## config.mk

```make
export PLATFORM = asap7
export DESIGN_NAME = branch_resolution_queue_flat
export DESIGN_NICKNAME = d
export VERILOG_FILES = /design/src/rtl/branch_resolution_queue_if.sv /design/src/rtl/branch_resolution_queue.sv /design/src/flat_wrapper.sv
export SDC_FILE = /design/constraint.sdc
export NUM_CORES = 1
export LEC_CHECK = 0
export BUFFER_PORTS_ARGS = -buffer_cell BUFx2_ASAP7_75t_R
export CAP_MARGIN = 20
export CORE_ASPECT_RATIO = 1.2
export CORE_UTILIZATION = 40
export CORNER = BC
export DETAILED_ROUTE_END_ITERATION = 7
export SLEW_MARGIN = 20
export SYNTH_ARGS = -nofsm -noshare
export SYNTH_HDL_FRONTEND = slang
export SYNTH_SLANG_ARGS = --single-unit
export TNS_END_PERCENT = 50
```

## constraint.sdc

```tcl
# times in ps, capacitances in fF
create_clock -name clk -period 510 [get_ports clk]
set_input_delay 76.5 -clock clk [delete_from_list [all_inputs] [get_ports clk]]
set_output_delay 76.5 -clock clk [all_outputs]
set_load 2 [all_outputs]
```

## src/rtl/branch_resolution_queue_if.sv

```systemverilog
// Bundles the prediction-issue, resolution, training and statistics signals of the branch resolution queue.
// Latency: none (wiring only).
// Backpressure: pred_ready is the only backpressure signal; resolution has no ready.
// Ports: the slave side (queue) takes pred_* and res_* and drives pred_ready, upd_*,
// mispredict, occupancy, res_underflow and the counters. The master side is the mirror image.
interface branch_resolution_queue_if #(
    parameter int address_width = 1,
    parameter int depth_log2    = 2,
    parameter int count_width   = 16
) ();
    logic                     pred_valid;
    logic                     pred_ready;
    logic [address_width-1:0] pred_address;
    logic                     pred_taken;
    logic                     res_valid;
    logic                     res_taken;
    logic                     upd_enable;
    logic [address_width-1:0] upd_address;
    logic                     upd_result;
    logic                     mispredict;
    logic [depth_log2:0]      occupancy;
    logic                     res_underflow;
    logic [count_width-1:0]   total_count;
    logic [count_width-1:0]   miss_count;

    modport slave (
        input  pred_valid, pred_address, pred_taken, res_valid, res_taken,
        output pred_ready, upd_enable, upd_address, upd_result, mispredict,
               occupancy, res_underflow, total_count, miss_count
    );

    modport master (
        output pred_valid, pred_address, pred_taken, res_valid, res_taken,
        input  pred_ready, upd_enable, upd_address, upd_result, mispredict,
               occupancy, res_underflow, total_count, miss_count
    );
endinterface

```

## src/rtl/branch_resolution_queue.sv

```systemverilog
// In-order queue of in-flight predictions. It matches each resolved outcome against the oldest entry and trains the predictor.
// Latency: the training strobe and the mispredict pulse appear 1 cycle after res_valid.
// Backpressure: pred_ready = !full, taken from registered occupancy; a push while full is ignored; a resolve on an empty queue only sets res_underflow.
// Ports: clk, rst_n (async, active low); bq (slave modport) carries pred_* in, pred_ready out,
// res_* in, upd_* / mispredict training outputs, occupancy, sticky res_underflow and the saturating counters.
module branch_resolution_queue #(
    parameter int address_width = 1,
    parameter int depth_log2    = 2,
    parameter int count_width   = 16
) (
    input  logic                    clk,
    input  logic                    rst_n,
    branch_resolution_queue_if.slave bq
);
    localparam int DEPTH = 1 << depth_log2;
    localparam logic [depth_log2:0]    FULL_OCC = {1'b1, {depth_log2{1'b0}}};
    localparam logic [count_width-1:0] CNT_MAX  = {count_width{1'b1}};

    typedef struct packed {
        logic [address_width-1:0] address;
        logic                     predicted;
    } entry_t;

    entry_t                   mem [DEPTH];
    logic [depth_log2-1:0]    wr_ptr;
    logic [depth_log2-1:0]    rd_ptr;
    logic [depth_log2:0]      occ;
    entry_t                   head;
    logic                     push;
    logic                     pop;
    logic                     miss;

    logic                     upd_enable_r;
    logic [address_width-1:0] upd_address_r;
    logic                     upd_result_r;
    logic                     mispredict_r;
    logic                     underflow_r;
    logic [count_width-1:0]   total_r;
    logic [count_width-1:0]   miss_r;

    assign head          = mem[rd_ptr];
    assign bq.pred_ready = (occ != FULL_OCC);
    assign push          = bq.pred_valid & bq.pred_ready;
    assign pop           = bq.res_valid & (occ != '0);
    assign miss          = pop & (bq.res_taken != head.predicted);

    // The payload storage needs no reset because the pointers and occupancy define which entries are valid.
    // A push that coincides with a mispredict is on the wrong path, so it is not written.
    always_ff @(posedge clk) begin
        if (push && !miss) begin
            mem[wr_ptr] <= '{address: bq.pred_address, predicted: bq.pred_taken};
        end
    end

    always_ff @(posedge clk or negedge rst_n) begin
        if (!rst_n) begin
            wr_ptr <= '0;
            rd_ptr <= '0;
            occ    <= '0;
        end else if (miss) begin
            // Every younger entry is on the wrong path, so the whole queue is flushed.
            wr_ptr <= '0;
            rd_ptr <= '0;
            occ    <= '0;
        end else begin
            if (push) wr_ptr <= wr_ptr + 1'b1;
            if (pop)  rd_ptr <= rd_ptr + 1'b1;
            if (push && !pop) begin
                occ <= occ + 1'b1;
            end else if (pop && !push) begin
                occ <= occ - 1'b1;
            end
        end
    end

    always_ff @(posedge clk or negedge rst_n) begin
        if (!rst_n) begin
            upd_enable_r  <= 1'b0;
            upd_address_r <= '0;
            upd_result_r  <= 1'b0;
            mispredict_r  <= 1'b0;
            underflow_r   <= 1'b0;
            total_r       <= '0;
            miss_r        <= '0;
        end else begin
            upd_enable_r <= pop;
            mispredict_r <= miss;
            // The address and result hold until the next resolve, so the predictor can sample them late.
            if (pop) begin
                upd_address_r <= head.address;
                upd_result_r  <= bq.res_taken;
            end
            if (bq.res_valid && occ == '0) underflow_r <= 1'b1;
            if (pop && total_r != CNT_MAX) total_r <= total_r + 1'b1;
            if (miss && miss_r != CNT_MAX) miss_r  <= miss_r + 1'b1;
        end
    end

    assign bq.upd_enable    = upd_enable_r;
    assign bq.upd_address   = upd_address_r;
    assign bq.upd_result    = upd_result_r;
    assign bq.mispredict    = mispredict_r;
    assign bq.occupancy     = occ;
    assign bq.res_underflow = underflow_r;
    assign bq.total_count   = total_r;
    assign bq.miss_count    = miss_r;
endmodule

```

## src/flat_wrapper.sv

```systemverilog
// flat-port wrapper written by rule: the top's interface ports become plain ports
module branch_resolution_queue_flat 
#(
    parameter int address_width = 1,
    parameter int depth_log2    = 2,
    parameter int count_width   = 16
)
  (clk, rst_n, bq_pred_valid, bq_pred_address, bq_pred_taken, bq_res_valid, bq_res_taken, bq_pred_ready, bq_upd_enable, bq_upd_address, bq_upd_result, bq_mispredict, bq_occupancy, bq_res_underflow, bq_total_count, bq_miss_count);
  branch_resolution_queue_if #(.address_width(address_width), .depth_log2(depth_log2), .count_width(count_width)) bq_i ();
  input  logic clk;
  input  logic rst_n;
  input wire logic [$bits(bq_i.pred_valid)-1:0] bq_pred_valid;
  input wire logic [$bits(bq_i.pred_address)-1:0] bq_pred_address;
  input wire logic [$bits(bq_i.pred_taken)-1:0] bq_pred_taken;
  input wire logic [$bits(bq_i.res_valid)-1:0] bq_res_valid;
  input wire logic [$bits(bq_i.res_taken)-1:0] bq_res_taken;
  output wire logic [$bits(bq_i.pred_ready)-1:0] bq_pred_ready;
  output wire logic [$bits(bq_i.upd_enable)-1:0] bq_upd_enable;
  output wire logic [$bits(bq_i.upd_address)-1:0] bq_upd_address;
  output wire logic [$bits(bq_i.upd_result)-1:0] bq_upd_result;
  output wire logic [$bits(bq_i.mispredict)-1:0] bq_mispredict;
  output wire logic [$bits(bq_i.occupancy)-1:0] bq_occupancy;
  output wire logic [$bits(bq_i.res_underflow)-1:0] bq_res_underflow;
  output wire logic [$bits(bq_i.total_count)-1:0] bq_total_count;
  output wire logic [$bits(bq_i.miss_count)-1:0] bq_miss_count;
  assign bq_i.pred_valid = bq_pred_valid;
  assign bq_i.pred_address = bq_pred_address;
  assign bq_i.pred_taken = bq_pred_taken;
  assign bq_i.res_valid = bq_res_valid;
  assign bq_i.res_taken = bq_res_taken;
  assign bq_pred_ready = bq_i.pred_ready;
  assign bq_upd_enable = bq_i.upd_enable;
  assign bq_upd_address = bq_i.upd_address;
  assign bq_upd_result = bq_i.upd_result;
  assign bq_mispredict = bq_i.mispredict;
  assign bq_occupancy = bq_i.occupancy;
  assign bq_res_underflow = bq_i.res_underflow;
  assign bq_total_count = bq_i.total_count;
  assign bq_miss_count = bq_i.miss_count;
  branch_resolution_queue #(.address_width(address_width), .depth_log2(depth_log2), .count_width(count_width)) u_core (.clk(clk), .rst_n(rst_n), .bq(bq_i));
endmodule
```

; Word-level counts from Yosys, hierarchy flattened
; Memory sizes are Yosys's and may differ from the RTL's.
; Index checks and enable logic that the tools add are counted.
[word_totals]
register_bits = 44
ram_bits = 8
out_inout_bits = 41
word_cells = 47
n_memories = 1
[classes]
n_addsub = 6
n_eq_ne = 4
n_mux = 9
n_bitwise = 3
reduce_logical = 14
[memory_table]
columns = memory, words, width, rd, rd_ports_with_merged_regs, write_ports, line_no
row1 = u_core.mem, 4, 2, 1, 0, 1, branch_resolution_queue.sv:24  ; entry_t mem [DEPTH];
[op_table]
columns = op, n
row1 = 16-bit by 1-bit adder with 16-bit output (second input constant), 2
row2 = 16-bit != test (second input constant), 2
row3 = 3-bit 2-to-1 mux, 3
row4 = 2-bit 2-to-1 mux, 4
row5 = 1-bit logical AND, 6
row6 = 3-bit nonzero test, 2
row7 = 2-bit by 1-bit adder with 2-bit output (second input constant), 2
row8 = 2-bit nonzero test, 2
row9 = 3-bit by 1-bit adder with 3-bit output (second input constant), 1
row10 = 1-bit bitwise AND, 3
row11 = 1-bit zero test, 3
row12 = 3-bit zero test, 1
row13 = 3-bit != test (second input constant), 1
row14 = 3-bit by 1-bit subtractor with 3-bit output (second input constant), 1
row15 = 1-bit 2-to-1 mux, 2
row16 = 1-bit != test, 1

; Depth between registers and ports, before layout
; Gate-level depths: netlist of the first run.
[logic_depth]
depth_word = 7
depth_mapped = 9
depth_no_buf = 7

; Worst setup path after synthesis of the first run
; Ideal clock, no wire load.
[synth_path]
path_type = input port to flip-flop
start = input bq_res_valid
end = register u_core.miss_r[4], in the netlist u_core.bq.miss_count[4]
arrival_time_ps = 226.5
setup_slack_ps = 268.2
path_stages = 9
path_buffers = 2
path_cell_list = INVx1 -> OR2x2 -> BUFx4f -> INVx5 -> OA21x2 -> AND3x2 -> BUFx6f -> AND4x2 -> XNOR2x1
[synth_via]
elab_chain_len = 3
[synth_rtl]
columns = element, line_no
row1 = "start, declared", flat_wrapper.sv:15  ; input wire logic [$bits(bq_i.res_valid)-1:0] bq_res_valid;
row2 = 1-bit bitwise AND, branch_resolution_queue.sv:44  ; assign pop = bq.res_valid & (occ != '0);
row3 = via u_core.pop, branch_resolution_queue.sv:30  ; logic pop;
row4 = 1-bit bitwise AND, branch_resolution_queue.sv:45  ; assign miss = pop & (bq.res_taken != head.predicted);
row5 = 1-bit logical AND, branch_resolution_queue.sv:95  ; if (miss && miss_r != CNT_MAX) miss_r <= miss_r + 1'b1;
row6 = "end signal, assigned", branch_resolution_queue.sv:95
row7 = "end, declared", branch_resolution_queue.sv:39  ; logic [count_width-1:0] miss_r;
; The timed path passes the listed nets, and every way through them passes these cells.
; A chain may end at the register's enable or synchronous reset.

; Final worst setup path of the first run
[layout_path]
start = register u_core.occ[1], in the netlist u_core.bq.occupancy[1]
end = register u_core.miss_r[7], in the netlist u_core.bq.miss_count[7]
[layout_via]
elab_chain_len = 4
[layout_rtl]
columns = element, line_no
row1 = "start, declared", branch_resolution_queue.sv:27  ; logic [depth_log2:0] occ;
row2 = "start signal, assigned", branch_resolution_queue.sv:69  ; occ <= occ + 1'b1;
row3 = "start signal, assigned", branch_resolution_queue.sv:71  ; occ <= occ - 1'b1;
row4 = 3-bit nonzero test, branch_resolution_queue.sv:44
row5 = 1-bit bitwise AND, branch_resolution_queue.sv:44
row6 = via u_core.pop, branch_resolution_queue.sv:30
row7 = 1-bit bitwise AND, branch_resolution_queue.sv:45
row8 = 1-bit logical AND, branch_resolution_queue.sv:95
; The timed path passes the listed nets, and every way through them passes these cells.

==> results of run 1 <==
## routing by layer
layer	up-vias	share of wire [%]	global-route usage, %
M1	991	-	-
M6	0	0	0
M4	30	7.0	2.216
M7	-	0	0
M3	92	49	11.88
M2	1378	40	12.34
M5	0	4.0	2.295
## registers in the layout, indices dropped and copies added (netlist names)
| signal | count |
|---|---|
| u_core.bq.miss_count | 16 |
| u_core.bq.total_count | 16 |
| u_core.mem | 8 |
| u_core.bq.occupancy | 3 |
| u_core.rd_ptr | 2 |
| u_core.wr_ptr | 2 |
| u_core.bq.mispredict | 1 |
| u_core.bq.res_underflow | 1 |
| u_core.bq.upd_address | 1 |
| u_core.bq.upd_enable | 1 |
| u_core.bq.upd_result | 1 |
## stage by stage
step           hold slack [ps]  total power [W]  worst slack (ps)  util (%)  instance area, µm²
6_report                 40.65        0.0006470             257.3     49.38               46.61
5_1_grt                  39.67        0.0006750             249.6     49.38               46.61
4_1_cts                  40.58        0.0006526             258.2     49.38               46.61
3_5_place_dp             40.93        0.0005829             243.8     48.72               45.99
3_3_place_gp             40.47        0.0005812             246.3     48.72               45.99
2_1_floorplan            38.32        0.0005247             268.2         -               40.77
## layout make-up
cell class	count	area, µm²	share of cell area (%)
well taps	78	2.274	4.880
clock buffers	5	0.3645	0.7820
inverters	56	2.537	5.443
repair buffers	47	3.426	7.351
multi-input cells	150	16.81	36.06
flip-flops and latches	52	19.01	40.79
tie cells	44	1.925	4.129
clock inverters	3	0.2624	0.5630
## path summary, 6_finish.rpt
check,startpoint,end,slack [ps]
max in group asynchronous,rst_n,u_core.wr_ptr[0],421
min in group asynchronous,rst_n,u_core.bq.total_count[4],48
worst min register to register,u_core.bq.miss_count[15],u_core.bq.miss_count[15],41
worst max register to register,u_core.bq.occupancy[1],u_core.bq.miss_count[7],257
worst min-delay path,u_core.bq.miss_count[15],u_core.bq.miss_count[15],41
worst max-delay path,u_core.bq.occupancy[1],u_core.bq.miss_count[7],257
## power by group
group          leakage [nW]  switching [W]  internal, W   total, W
Sequential             6.41      0.0000560     0.000222   0.000278
Clock                 0.413      0.0000537    0.0000180  0.0000717
Combinational          17.1       0.000149     0.000147   0.000297
Total                  24.0       0.000259     0.000388   0.000647
## worst register-to-register path, stage by stage (launching register included)
cell,delay (ps)
DFFASRHQNx1,64
AND3x1,23
OR2x2,28
INVx5,17
OA21x2,21
AND3x2,36
AND4x2,30
XNOR2x2,21
## logic make-up after synthesis
logic type | share of synthesized area [%]
AOI/OAI and AO/OA | 10.61
other | 0.1125
and+or+nand+nor | 22.91
xor gates and xnor gates | 9.711
DFF | 48.89
buffers and inverters | 7.762
## cell usage in the layout (no fill, tap or decap), types with 4 or more instances in the layout
cell / Yosys / layout
AND2x2: 9 / 9
NAND2x1: 10 / 10
OR4x1: 8 / 8
AND3x1: 8 / 8
XNOR2x1: 6 / 6
AND4x1: 4 / 4
AOI21x1: 9 / 9
OAI21x1: 7 / 7
TIEHIx1: 1 / 44
OA21x2: 7 / 7
OA211x2: 5 / 5
BUFx2: 3 / 52
OR3x1: 14 / 14
OR5x1: 9 / 9
OR2x2: 6 / 6
XNOR2x2: 17 / 17
DFFHQNx1: 8 / 8
INVx1: 53 / 53
NOR2x1: 8 / 8
DFFASRHQNx1: 44 / 44
AO21x1: 9 / 9
==> impl_metrics.yaml, run 1 <==
run_status:
  status: "finished clean"
clock_tree:
  cts_made_buffers: 5
  clkTransAtPathRegs_ps: 37
  cts_resized: 0
  cts.sinks: 52
  clock_latency_ps: 46
  htree_levels: 2
  clockRootBuffer: "BUFx2"
  postCtsHoldBufs: 0
  cts_buffer_depth: 2
  cts_tree: "done"
  postCtsSetupBuffers: 0
synth:
  ys.flop_type: "DFFASRHQNx1"
  synth_area_per_cell_um2: 0.1473
  ys_ff_latch: 52
  netlist_area_um2: 38.89
  yosys.area.top_type: "DFFASRHQNx1"
  synthCells: 264
  async_reset_ff_share_pct: 84.62
  synth.area.top_cells: "DFFASRHQNx1 (43%), XNOR2x2 (7.0%), DFFHQNx1 (6.0%)"
  synth_top_area_share_pct: 42.89
  synth_common_cells: "INVx1 (53), DFFASRHQNx1 (44), XNOR2x2 (17), OR3x1 (14), NAND2x1 (10)"
  ys_warn_count: 1
  yosysSeqAreaShare_pct: 48.89
  synthDistinctLibCells: 34
  synth_most_common_cell: "INVx1"
worst_setup_path:
  arrival_ps: 284
  critPathMaxStageDelay_ps: 64
  worstPathRequired_ps: 541
  end_kind: "flip-flop"
  crit_cells: 7
  crit_type: "flip-flop to flip-flop"
  cp_max_fo: 11
  reg2regPathDepth: 7
  path_buf_inv: 1
  critPathSlowestCell: "DFFASRHQNx1"
  worstPathCellList: "AND3x1, OR2x2, INVx5, OA21x2, AND3x2, AND4x2, XNOR2x2"
  cp-start-kind: "flip-flop"
  cp_top_family: "simple AND/OR/NAND/NOR gates"
global_route:
  grt_pass1_vias: 2391
  grt_overflow: 0
  grt_pass1_wl_mm: 1.079
  grt_max_degree: 45
  grtUsageTotal_pct: 5.855
worst_hold_path:
  hold_class: "flip-flop to flip-flop"
  worstHoldPathCells: 1
finish:
  drive_gt1_share_pct: 31.65
  final_net_count: 363
  diodes: 0
  num-fill-cells: 501
  area_growth_pct: 19.87
  instances_no_fill: 435
route:
  vias: 2491
  drt_iter0_markers: 58
  ant_nets: 0
  routed-wl-m4_um: 45
  wl_um: 643
  routedWlPerCell_um: 1.478
  wl_m3_um: 317
  via_per_inst: 5.726
  route.detailed.drc: 0
  drt-m2-wl_um: 254
  drt_first_pass_iters: 3
place:
  port_buffers: 47
  dp_cells: 427
  hpwl_um: 483.1
  place.gp.congestion: 0.5187
floorplanning:
  chipWidth_um: 11
  io-pin-count: 48
  die_area_um2: 140.8
  row_count: 39
  core-area_um2: 94.39
  die_y_um: 12.80
  start_util_pct: 41.20
power_and_ir_drop:
  p_per_area_nw_per_um2: 13880
  leakagePower_nw: 23.95
  ir_drop_uv: 3315
timing:
  grt_setup_unrepaired: "no"
  setup_violations: 0
  tightest_slew_ps: 152.1
  period_minus_slack_ps: 252.7
  final.period_utilization_pct: 49.56
  fmax_mhz: 3957
  fin_worst_skew_ps: 6.430
  slew_violations: 0
  hold_viol_final: 0
  relSlewSlack_pct: 52.46
  tns_ps: 0
run:
  max_cap_viol_count: 0
Note: power is estimated with default switching activity, not from simulation.
==> run 2: changes to the inputs <==
Settings changed: ABC_AREA set to 1.
Clock period 510 ps to 250 ps, I/O delays scaled along.
==> run 2 against run 1 <==
  * Sequential share of layout area down 7.0 points
  * Synthesized cell count is 32% higher
  * Hold slack worse by 36 ps
  * Sequential power increased by 70%
  * Clock skew decreased by 3.7 ps
  * Non-clock buffer count increased by 7
  * Final area increased by 21%
==> impl_metrics.yaml, run 2 <==
floorplanning:
  die_area_um2: 169.4
  core-area_um2: 118.7
  chipWidth_um: 12.05
  row_count: 44
  io-pin-count: 48
  die_y_um: 14.06
  start_util_pct: 40.86
clock_tree:
  cts_resized: 0
  clock_latency_ps: 44
  cts.sinks: 52
  clkTransAtPathRegs_ps: 21
  cts_buffer_depth: 2
  postCtsSetupBuffers: 0
  cts_tree: "done"
  cts_made_buffers: 5
  clockRootBuffer: "BUFx4"
  postCtsHoldBufs: 0
  htree_levels: 2
worst_setup_path:
  crit_path_end: "u_core.bq.total_count[5]"
  crit_type: "flip-flop to flip-flop"
  reg2regPathDepth: 9
  worstPathCellList: "NOR2x2, NAND2x2, NOR2x2, NAND2x2, NOR2x2, AOI21x1, BUFx3, AOI21x1, NOR2x1"
  cp-start-kind: "flip-flop"
  rr_endpoint: "u_core.bq.total_count[5]"
  r2r-start: "u_core.bq.total_count[0]"
  rrSetupSlack_ps: 25
  critPathMaxStageDelay_ps: 53
  crit_start: "u_core.bq.total_count[0]"
  critPathSlowestCell: "DFFASRHQNx1"
  cp_common_cell: "NOR2x2"
  cp_max_fo: 9
  end_kind: "flip-flop"
  arrival_ps: 258
  worstPathRequired_ps: 283
synth:
  synthDistinctLibCells: 32
  synth_area_per_cell_um2: 0.1389
  synth.area.top_cells: "DFFASRHQNx1 (34%), OAI21x1 (9.9%), NOR2x1 (8.5%)"
  ys_ff_latch: 52
  synth_most_common_cell: "INVx1"
  netlist_area_um2: 48.49
  synth_top_area_share_pct: 34.40
  synth_common_cells: "INVx1 (59), NOR2x1 (47), DFFASRHQNx1 (44), OAI21x1 (41), NAND2x1 (26)"
  yosys.area.top_type: "DFFASRHQNx1"
  synthCells: 349
  ys_warn_count: 1
  ys.flop_type: "DFFASRHQNx1"
  async_reset_ff_share_pct: 84.62
  yosysSeqAreaShare_pct: 39.21
power_and_ir_drop:
  p_per_area_nw_per_um2: 24760
  ir_drop_uv: 8301
  leakagePower_nw: 28.23
timing:
  final.period_utilization_pct: 89.81
  period_minus_slack_ps: 224.5
  tightest_slew_ps: 150.0
  tns_ps: 0
  fin_hold_ws_ps: 4.690
  hold_viol_final: 0
  fin_worst_skew_ps: 2.749
  setup_violations: 0
  slew_violations: 0
  relSlewSlack_pct: 53.12
  fmax_mhz: 4454
  grt_setup_unrepaired: "no"
  fin_ws_ps: 25.48
run:
  max_cap_viol_count: 0
route:
  wl_um: 801
  routedWlPerCell_um: 1.511
  via_per_inst: 5.611
  route.detailed.drc: 0
  ant_nets: 0
  drt_first_pass_iters: 3
  vias: 2974
  drt_iter0_markers: 43
finish:
  final_common_cell: "INVx1"
  final_net_count: 448
  diodes: 0
  drive_gt1_share_pct: 30.32
  area_growth_pct: 16.12
  final_cell_mix: "INVx1 (59), BUFx2 (49), NOR2x1 (47)"
  instances_no_fill: 530
  fin_util_pct: 47.44
place:
  hpwl_um: 614.4
  port_buffers: 47
  place.gp.congestion: 0.5101
  place_ws_ps: 26.03
  dp_cells: 522
worst_hold_path:
  hold_class: "input pin to flip-flop"
  hp-start: "bq_res_valid"
global_route:
  grtUsageTotal_pct: 6.082
  grt_max_degree: 45
  grt_pass1_wl_mm: 1.340
  grt_pass1_vias: 2981
  grt_overflow: 0
run_status:
  status: "finished clean"
## run 2: changes by cell type after synthesis, moves of 8 or more
cell / before / now
AOI21x1: 9 / 17
NAND2x1: 10 / 26
NAND2x2: 1 / 9
NOR2x1: 8 / 47
OAI21x1: 7 / 41
OR3x1: 14 / 0
OR5x1: 9 / 0
XNOR2x2: 17 / 1
XOR2x2: 0 / 24
## run 2: logic make-up (layout without fill, tap and decap cells)
group / after synthesis / count (layout) / share of synthesized area [%]
buf+inv: 83 / 133 / 10.10
compound gates: 74 / 74 / 17.68
xor+xnor: 25 / 25 / 8.268
simple gates: 114 / 114 / 24.65
flops: 52 / 52 / 39.21
other cells: 1 / 44 / 0.09020
## run 2: power breakdown
group,internal [W],switching (W)
combinational,0.000297,0.000451
sequential,0.000384,0.0000884
clock,0.0000765,0.0000982
total,0.000757,0.000637
## run 2: how the worst min path moves through the flow
stage,cells past startpoint,slack [ps],end
after floorplan,0,21,u_core.bq.mispredict
after global placement,1,38,u_core.bq.total_count[11]
after detailed placement,1,39,u_core.bq.total_count[11]
after CTS,2,4,u_core.bq.res_underflow
after global routing,2,3,u_core.bq.res_underflow
final,2,5,u_core.bq.res_underflow
## run 2: area by class of cell
| class | count | area, µm² |
|---|---|---|
| fillers | 665 | 62.37 |
| multi-input cells | 213 | 24.54 |
| flip-flops and latches | 52 | 19.01 |
| repair buffers | 54 | 4.097 |
| inverters | 71 | 3.339 |
| well taps | 88 | 2.566 |
| tie cells | 44 | 1.925 |
| clock buffers | 8 | 0.8311 |
## run 2: metal layers
layer	GRT usage, %	wire [µm]	up-vias
M1	-	-	1197
M2	12.52	300	1651
M3	12.87	419	94
M4	1.833	48	32
M5	2.350	33	0
M6	0	0	0
M7	0	0	-
## run 2: through the flow
| step | total power [W] | area [µm²] |
|---|---|---|
| final | 0.001394 | 56.31 |
| after global routing | 0.001454 | 56.31 |
| after CTS | 0.001408 | 56.31 |
| after detailed placement | 0.001236 | 55.48 |
| after global placement | 0.001228 | 55.48 |
| after floorplan | 0.001150 | 50.37 |
## run 2: worst max-delay path: cells and delay by family, from the launching register on
kind	cells	cell delay, ps
buffers and inverters	1	29
DFF	1	53
and+or+nand+nor	6	84
AOI/OAI and AO/OA	2	44
==> run 3: changes to the inputs <==
Settings changed: CELL_PAD_IN_SITES_DETAIL_PLACEMENT set to 1, CELL_PAD_IN_SITES_GLOBAL_PLACEMENT set to 1, CTS_CLUSTER_SIZE set to 25, PLACE_DENSITY set to 0.68.
==> run 3 against run 2 <==
  * Die area unchanged
  * Combinational power down 2%
  * Sequential cell count stayed put
  * Power shrank 0.32%
  * Sequential power is 1% higher
  * Via count is 0.74% lower
  * Critical path depth decreased by 1
  * Final cell count shrank 0.38%
  * Clock power barely moved
  * Non-clock buffer count fell by 2
==> impl_metrics.yaml, run 3 (same netlist as run 2, synthesis figures left out) <==
clock_tree:
  cts_buffer_depth: 2
  cts_made_buffers: 5
  cts_resized: 0
  htree_levels: 2
  clock_latency_ps: 44
  cts_tree: "done"
  postCtsSetupBuffers: 0
  clkTransAtPathRegs_ps: 21
  postCtsHoldBufs: 0
  clockRootBuffer: "BUFx4"
  cts.sinks: 52
floorplanning:
  start_util_pct: 40.86
  row_count: 44
  chipWidth_um: 12.05
  core-area_um2: 118.7
  io-pin-count: 48
  die_area_um2: 169.4
  die_y_um: 14.06
worst_hold_path:
  hold_class: "input pin to flip-flop"
  worstHoldPathCells: 2
finish:
  area_growth_pct: 15.88
  instances_no_fill: 528
  num-fill-cells: 814
  final_common_cell: "INVx1"
  final_net_count: 446
  drive_gt1_share_pct: 30.00
  final_cell_mix: "INVx1 (59), BUFx2 (49), NOR2x1 (47)"
  diodes: 0
route:
  route.detailed.drc: 0
  drt_iter0_markers: 56
  wl_m3_um: 442
  via_per_inst: 5.591
  routed-wl-m4_um: 39
  drt-m2-wl_um: 326
  vias: 2952
  routedWlPerCell_um: 1.578
  drt_first_pass_iters: 3
  wl_um: 833
  ant_nets: 0
power_and_ir_drop:
  p_per_area_nw_per_um2: 24740
  leakagePower_nw: 28.13
  ir_drop_uv: 7101
timing:
  final.period_utilization_pct: 89.02
  hold_viol_final: 0
  fin_ws_ps: 27.45
  relSlewSlack_pct: 53.42
  slew_violations: 0
  tns_ps: 0
  grt_setup_unrepaired: "no"
  tightest_slew_ps: 149.1
  period_minus_slack_ps: 222.5
  fin_worst_skew_ps: 3.118
  setup_violations: 0
  fmax_mhz: 4493
place:
  dp_cells: 520
  place_ws_ps: 28.41
  place.gp.congestion: 0.4939
  port_buffers: 47
  hpwl_um: 652.3
global_route:
  grt_max_degree: 45
  grt_pass1_vias: 3047
  grt_overflow: 0
  grtUsageTotal_pct: 6.388
  grt_pass1_wl_mm: 1.418
worst_setup_path:
  reg2regPathDepth: 8
  cp-start-kind: "flip-flop"
  arrival_ps: 257
  end_kind: "flip-flop"
  crit_type: "flip-flop to flip-flop"
  cp_max_fo: 12
  worstPathRequired_ps: 284
run:
  max_cap_viol_count: 0
run_status:
  status: "finished clean"
[run 3: cell count changes in the layout (fill, tap and decap cells not counted)]
| cell | delta |
|---|---|
| BUFx3 | -3 |
| BUFx6f | +1 |
[run 3: area by class of cell]
| type | count | area (µm²) | area share, % |
|---|---|---|---|
| Sequential cell | 52 | 19.01 | 33.83 |
| Tie cell | 44 | 1.925 | 3.425 |
| Tap cell | 88 | 2.566 | 4.567 |
| Inverter | 71 | 3.339 | 5.942 |
| Multi-Input combinational cell | 213 | 24.54 | 43.67 |
| Clock buffer | 8 | 0.8311 | 1.479 |
| Timing Repair Buffer | 52 | 3.980 | 7.084 |
[run 3: per-layer routing]
metal | vias up | part of all wire [%] | global-route usage (%)
M4 | 29 | 4.7 | 1.740
M6 | 0 | 0 | 0
M1 | 1193 | - | -
M3 | 93 | 53 | 13.73
M2 | 1637 | 39 | 13.56
M7 | - | 0 | 0
M5 | 0 | 3.0 | 1.909
[run 3: worst paths after layout]
kind,from,end,slack [ps]
worst min-delay path,bq_res_valid,u_core.bq.res_underflow,4
min in group asynchronous,rst_n,u_core.bq.total_count[2],20
worst max-delay path,u_core.bq.total_count[1],u_core.bq.total_count[0],27
max in group asynchronous,rst_n,u_core.bq.miss_count[14],202
worst min register to register,u_core.bq.total_count[11],u_core.bq.total_count[11],38
worst max register to register,u_core.bq.total_count[1],u_core.bq.total_count[0],27
[run 3: worst max-delay path: stages, from the launching register on]
cell         delay, ps
DFFASRHQNx1         60
NOR2x2              16
NAND2x2             14
NOR2x2              14
NAND2x2             16
NOR2x2              14
AOI21x1             23
BUFx6f              23
XOR2x2              26
[run 3: per-stage QoR]
stage	hold WS [ps]	total power [W]	instance area (µm²)	util (%)
CTS	3.346	0.001406	56.19	47.35
global placement	38.39	0.001223	55.36	46.65
finish	4.055	0.001390	56.19	47.35
detailed placement	38.51	0.001233	55.36	46.65
floorplan	20.60	0.001150	50.37	-
global route	2.259	0.001452	56.19	47.35
[run 3: power breakdown]
group | switching, W | internal, W
Sequential | 0.0000941 | 0.000384
Combinational | 0.000444 | 0.000292
Clock | 0.0000993 | 0.0000765
